$ cat config.mk
export PLATFORM = ihp-sg13g2
export DESIGN_NAME = mult_pipe_unit
export DESIGN_NICKNAME = d
export VERILOG_FILES = /design/src/rtl/mult_pipe_unit.sv
export SDC_FILE = /design/constraint.sdc
export NUM_CORES = 2
export LEC_CHECK = 0
export ABC_AREA = 1
export BUFFER_PORTS_ARGS = -buffer_cell sg13g2_buf_2
export CORE_ASPECT_RATIO = 2
export CORE_MARGIN = 20
export CORE_UTILIZATION = 59
export CTS_CLUSTER_DIAMETER = 30
export DETAILED_ROUTE_END_ITERATION = 8
export PLACE_DENSITY_LB_ADDON = 0.15
export SKIP_LAST_GASP = 1
export SLEW_MARGIN = 10
export SYNTH_ARGS = -nofsm -noshare
export SYNTH_HDL_FRONTEND = slang
export SYNTH_SLANG_ARGS = --single-unit
export TNS_END_PERCENT = 1
$ cat constraint.sdc
create_clock -name clock -period 10.3 [get_ports clock]
set_input_delay 1.545 -clock clock [delete_from_list [all_inputs] [get_ports clock]]
set_output_delay 1.545 -clock clock [all_outputs]
set_load 0.05 [all_outputs]
$ cat src/rtl/mult_pipe_unit.sv
// Pipelined RV32M multiply unit (MUL/MULH/MULHSU/MULHU), NUM_STAGES deep.
// Optional MULT_OUT_SKID_EN adds a one-entry output skid register.
module mult_pipe_unit #(
  parameter int XLEN       = 32,
  parameter int NUM_STAGES = 4,
  parameter int TAG_W      = 6
) (
  input  logic                              clock,
  input  logic                              reset,
  input  logic                              flush,
  input  logic                              in_valid,
  output logic                              in_ready,
  input  logic [XLEN-1:0]                   in_opa,
  input  logic [XLEN-1:0]                   in_opb,
  input  logic [1:0]                        in_func,
  input  logic [TAG_W-1:0]                  in_tag,
  input  logic [XLEN-1:0]                   in_npc,
  output logic                              out_valid,
  input  logic                              out_ready,
  output logic [XLEN-1:0]                   out_value,
  output logic [TAG_W-1:0]                  out_tag,
  output logic [XLEN-1:0]                   out_npc,
  output logic [$clog2(NUM_STAGES+2)-1:0]   occupancy,
  output logic                              busy
);
  localparam int CW = XLEN / NUM_STAGES;
  localparam int PW = 2 * XLEN;
  localparam int LS = NUM_STAGES - 1;
  localparam int OW = $clog2(NUM_STAGES + 2);

  logic [NUM_STAGES-1:0] vld;
  logic [XLEN-1:0]       mcand  [NUM_STAGES];
  logic [XLEN-1:0]       mplier [NUM_STAGES];
  logic [PW-1:0]         acc    [NUM_STAGES];
  logic [1:0]            func   [NUM_STAGES];
  logic                  neg    [NUM_STAGES];
  logic [TAG_W-1:0]      tag    [NUM_STAGES];
  logic [XLEN-1:0]       npc    [NUM_STAGES];
  logic [PW-1:0]         part   [NUM_STAGES];

  logic            stall;
  logic            accept;
  logic            fire;
  logic            head_valid;
  logic [XLEN-1:0] head_value;
  logic [XLEN-1:0] head_npc;
  logic [TAG_W-1:0] head_tag;

  logic            sign_a;
  logic            sign_b;
  logic [XLEN-1:0] mag_a;
  logic [XLEN-1:0] mag_b;

  assign sign_a = in_opa[XLEN-1] & (in_func != 2'b11);
  assign sign_b = in_opb[XLEN-1] & ~in_func[1];
  assign mag_a  = sign_a ? -in_opa : in_opa;
  assign mag_b  = sign_b ? -in_opb : in_opb;
  assign accept = in_valid & in_ready & ~flush;

  // multiplier is shifted down each stage so its low chunk is always next
  for (genvar i = 0; i < NUM_STAGES; i++) begin : g_part
    if (i == 0) begin : g_first
      assign part[i] = PW'(mag_b[CW-1:0]) * PW'(mag_a);
    end else begin : g_rest
      assign part[i] =
        (PW'(mplier[i-1][CW-1:0]) * PW'(mcand[i-1])) << (i * CW);
    end
  end

  always_ff @(posedge clock or posedge reset) begin
    if (reset) begin
      vld <= '0;
      for (int i = 0; i < NUM_STAGES; i++) begin
        mcand[i]  <= '0;
        mplier[i] <= '0;
        acc[i]    <= '0;
        func[i]   <= '0;
        neg[i]    <= 1'b0;
        tag[i]    <= '0;
        npc[i]    <= '0;
      end
    end else if (flush) begin
      vld <= '0;
    end else if (!stall) begin
      vld[0]    <= accept;
      mcand[0]  <= mag_a;
      mplier[0] <= mag_b >> CW;
      acc[0]    <= part[0];
      func[0]   <= in_func;
      neg[0]    <= sign_a ^ sign_b;
      tag[0]    <= in_tag;
      npc[0]    <= in_npc;
      for (int i = 1; i < NUM_STAGES; i++) begin
        vld[i]    <= vld[i-1];
        mcand[i]  <= mcand[i-1];
        mplier[i] <= mplier[i-1] >> CW;
        acc[i]    <= acc[i-1] + part[i];
        func[i]   <= func[i-1];
        neg[i]    <= neg[i-1];
        tag[i]    <= tag[i-1];
        npc[i]    <= npc[i-1];
      end
    end
  end

  logic [PW-1:0]   prod;
  logic [XLEN-1:0] result;

  assign prod   = neg[LS] ? -acc[LS] : acc[LS];
  assign result = (func[LS] == 2'b00) ? prod[XLEN-1:0] : prod[PW-1:XLEN];

`ifdef MULT_OUT_SKID_EN
  logic             skid_full;
  logic [XLEN-1:0]  skid_value;
  logic [XLEN-1:0]  skid_npc;
  logic [TAG_W-1:0] skid_tag;

  assign stall      = skid_full & vld[LS];
  assign in_ready   = ~skid_full;
  assign head_valid = skid_full | vld[LS];
  assign head_value = skid_full ? skid_value : result;
  assign head_tag   = skid_full ? skid_tag : tag[LS];
  assign head_npc   = skid_full ? skid_npc : npc[LS];

  always_ff @(posedge clock or posedge reset) begin
    if (reset) begin
      skid_full  <= 1'b0;
      skid_value <= '0;
      skid_tag   <= '0;
      skid_npc   <= '0;
    end else if (flush) begin
      skid_full <= 1'b0;
    end else if (skid_full) begin
      if (out_ready) skid_full <= 1'b0;
    end else if (vld[LS] && !out_ready) begin
      skid_full  <= 1'b1;
      skid_value <= result;
      skid_tag   <= tag[LS];
      skid_npc   <= npc[LS];
    end
  end
`else
  assign stall      = vld[LS] & ~out_ready;
  assign in_ready   = ~stall;
  assign head_valid = vld[LS];
  assign head_value = result;
  assign head_tag   = tag[LS];
  assign head_npc   = npc[LS];
`endif

  assign fire      = head_valid & out_ready;
  assign out_valid = head_valid;
  assign out_value = head_valid ? head_value : '0;
  assign out_tag   = head_valid ? head_tag : '0;
  assign out_npc   = head_valid ? head_npc : '0;
  assign busy      = |occupancy;

  always_ff @(posedge clock or posedge reset) begin
    if (reset) begin
      occupancy <= '0;
    end else if (flush) begin
      occupancy <= '0;
    end else begin
      unique case ({accept, fire})
        2'b10:   occupancy <= occupancy + OW'(1);
        2'b01:   occupancy <= occupancy - OW'(1);
        default: occupancy <= occupancy;
      endcase
    end
  end
endmodule

==> results_dict.tcl <==
set metrics [dict create \
    status "finished with violations" \
    failed_checks "fanout limit" \
    grt_max_degree 17 \
    critPathRequiredTime_ns 8.76 \
    critical_path_class "flip-flop to output pin" \
    die_y_microns 650 \
    synthFlopType "dfrbpq_1" \
    avgSynthCellArea_sq_um 11.4 \
    slew-limit-headroom 0.745 \
    ctsHtreeMaxLevel 4 \
    grt_setup_unrepaired "no" \
    period_needed_ns 7.11 \
    syn-num-nets 9749 \
    die_width_microns 345 \
    crit_path_max_fanout 6 \
    path_clk_slew_ns 0.02 \
    fmax_ghz 0.141 \
    start_kind "flip-flop" \
    grt_pass1_wl_microns 369000 \
    post-route-period-util 0.691 \
    cp_common_cell "nor2_2" \
    grt_pass1_vias 53936 \
    post-route-drc-count 0 \
    nFillCells 10307 \
    rows 160 \
    r2r_slack_ns 4.57 \
    clock_sinks 524 \
    portBuffers 184 \
    ys_types 37 \
    tightestPinTransition_ns 0.638 \
    antenna_found_initial 0 \
    crit_arrival_ns 5.57 \
    cts_buffer_depth 3 \
    avgViaCountPerCell 6.02 \
    final_layout_size_suffix_gt1_frac 0.0414 \
    core_sq_mm 0.184 \
    wl_metal4_microns 31400 \
    wl_microns 243000 \
    nNetsFinal 10038 \
    ant_nets 0 \
    netlist_area_sq_mm 0.110 \
    io_pins 185 \
    dp_hpwl_microns 209000 \
    cts_resized 0 \
    worstSetupEndpointType "output pin" \
    syn_inst 9640 \
    firstDrtPassIters 5 \
    cts_setup_buffers 0 \
    max_stage_delay_ns 0.22 \
    wire_per_inst_microns 24.3 \
    drv_fanout 1 \
    finalMaxSlewViolations 0 \
    r2r-end "acc[120]" \
    reg2reg_depth 52 \
    r2r-start "mplier[66]" \
    setup_viol 0 \
    max-cap-violations 0 \
    tritoncts "done" \
    crit_slowest_cell "dfrbpq_1" \
    worst_clock_skew_ns 0.0421 \
    dieArea_sq_mm 0.224 \
    cts-root-buf "buf_16" \
    worstSkewPairLatency_ns 0.38 \
    start_util 0.595 \
    seq_area_frac_synth 0.234 \
    drt-metal2-wl_microns 138000 \
    postCtsHoldBufs 0 \
    synth_seq_cells 524 \
    holdPathEnd "acc[200]" \
    gp_congestion 0.549 \
    hp-class "flip-flop to flip-flop" \
    drt-initial-drc-count 4137 \
    ys_warn_count 1 \
    num_antenna_cells 0 \
    routed-wl-metal3_microns 73500 \
    finalSetupTns_ns 0 \
    hold_path_depth 2 \
    tap-cell-count 0 \
    track_usage 0.138 \
    hold_violations 0 \
    highest-signal-layer "Metal5" \
    cts_buffers 111 \
    grt-ovfl-total 0 \
    num_vias 60147 \
    hold_path.startpoint "acc[200]" \
    syn_to_final_growth_pct 6.95 \
]
-- state kept, by name (all words and copies together) (netlist names), 4 cells and up --
| register | count |
|---|---|
| acc | 209 |
| mcand | 96 |
| npc | 96 |
| mplier | 48 |
| head_npc | 32 |
| tag | 18 |
| func | 8 |
| head_tag | 6 |
| neg | 4 |
| vld | 4 |
-- cell usage in the layout, fill, tap and decap left out --
cell	count
a21o_1	167
a21oi_1	699
a21oi_2	3
a221oi_1	5
a22oi_1	45
and2_1	98
and3_1	1
and4_1	1
buf_1	490
buf_16	131
buf_2	184
buf_8	11
dfrbpq_1	524
inv_1	1048
inv_2	15
inv_4	10
mux2_1	246
nand2_1	2277
nand2_2	28
nand2b_1	192
nand2b_2	1
nand3_1	369
nand3b_1	57
nand4_1	14
nor2_1	965
nor2_2	24
nor2b_1	250
nor3_1	20
nor3_2	5
nor4_1	2
nor4_2	2
o21ai_1	550
or2_1	64
or3_1	1
xnor2_1	763
xor2_1	729
-- Yosys cell counts, types with 98 or more instances --
cell type | number | area share
a21o_1 | 167 | 0.019
inv_1 | 1033 | 0.051
xor2_1 | 729 | 0.096
and2_1 | 98 | 0.0081
nand2_1 | 2277 | 0.15
dfrbpq_1 | 524 | 0.23
nor2_1 | 965 | 0.064
a21oi_1 | 699 | 0.058
nand3_1 | 369 | 0.031
mux2_1 | 246 | 0.041
nor2b_1 | 250 | 0.021
buf_1 | 408 | 0.027
o21ai_1 | 550 | 0.045
nand2b_1 | 192 | 0.016
xnor2_1 | 763 | 0.10
-- worst max-delay path, delay by kind of cell (launching register included) --
family	cells	cell delay, ns
buf+inv	4	0.31
compound gates	3	0.23
simple gates	42	4.44
flops	1	0.22
-- metal layers --
metal	track usage	up-vias
Metal1	-	31091
Metal2	0.396	26266
Metal3	0.150	2741
Metal4	0.0309	49
Metal5	0	-
-- worst max-delay path by stage --
stage | start | end | slack [ns]
after floorplan | reset | acc[0] | 4.12
after global placement | in_opa[31] | acc[230] | 3.40
after detailed placement | in_opa[31] | acc[229] | 3.32
after CTS | acc[0] | out_value[31] | 3.17
after global routing | acc[0] | out_value[31] | 2.44
final | acc[0] | out_value[26] | 3.19
-- through the flow --
step	instance area (sq um)	setup WS [ns]	util	hold slack, ns	instances
floorplan	110000	4.12	-	0.267	9640
global placement	111000	3.40	0.602	0.278	9816
detailed placement	111000	3.32	0.602	0.282	9816
CTS	117000	3.17	0.637	0.240	9991
global route	117000	2.44	0.637	0.272	9991
finish	117000	3.19	0.637	0.285	9991
-- cells by family after synthesis --
kind of cell	after synthesis	share of synthesized area
xor+xnor	1492	0.197
flops	524	0.234
simple gates	4371	0.311
buf+inv	1538	0.0886
mux	246	0.0407
compound gates	1469	0.128
-- layout make-up --
class                           count  area (sq um)  share of cell area
Clock buffer                      142          6200              0.0528
Clock inverter                     33           243             0.00207
Inverter                         1040          5680              0.0484
Multi-Input combinational cell   7578         74400               0.634
Sequential cell                   524         25700               0.219
Timing Repair Buffer              674          5230              0.0445
Power is not shown: default switching activity piles up to over one toggle a cycle in this logic, so the estimate is an artifact.
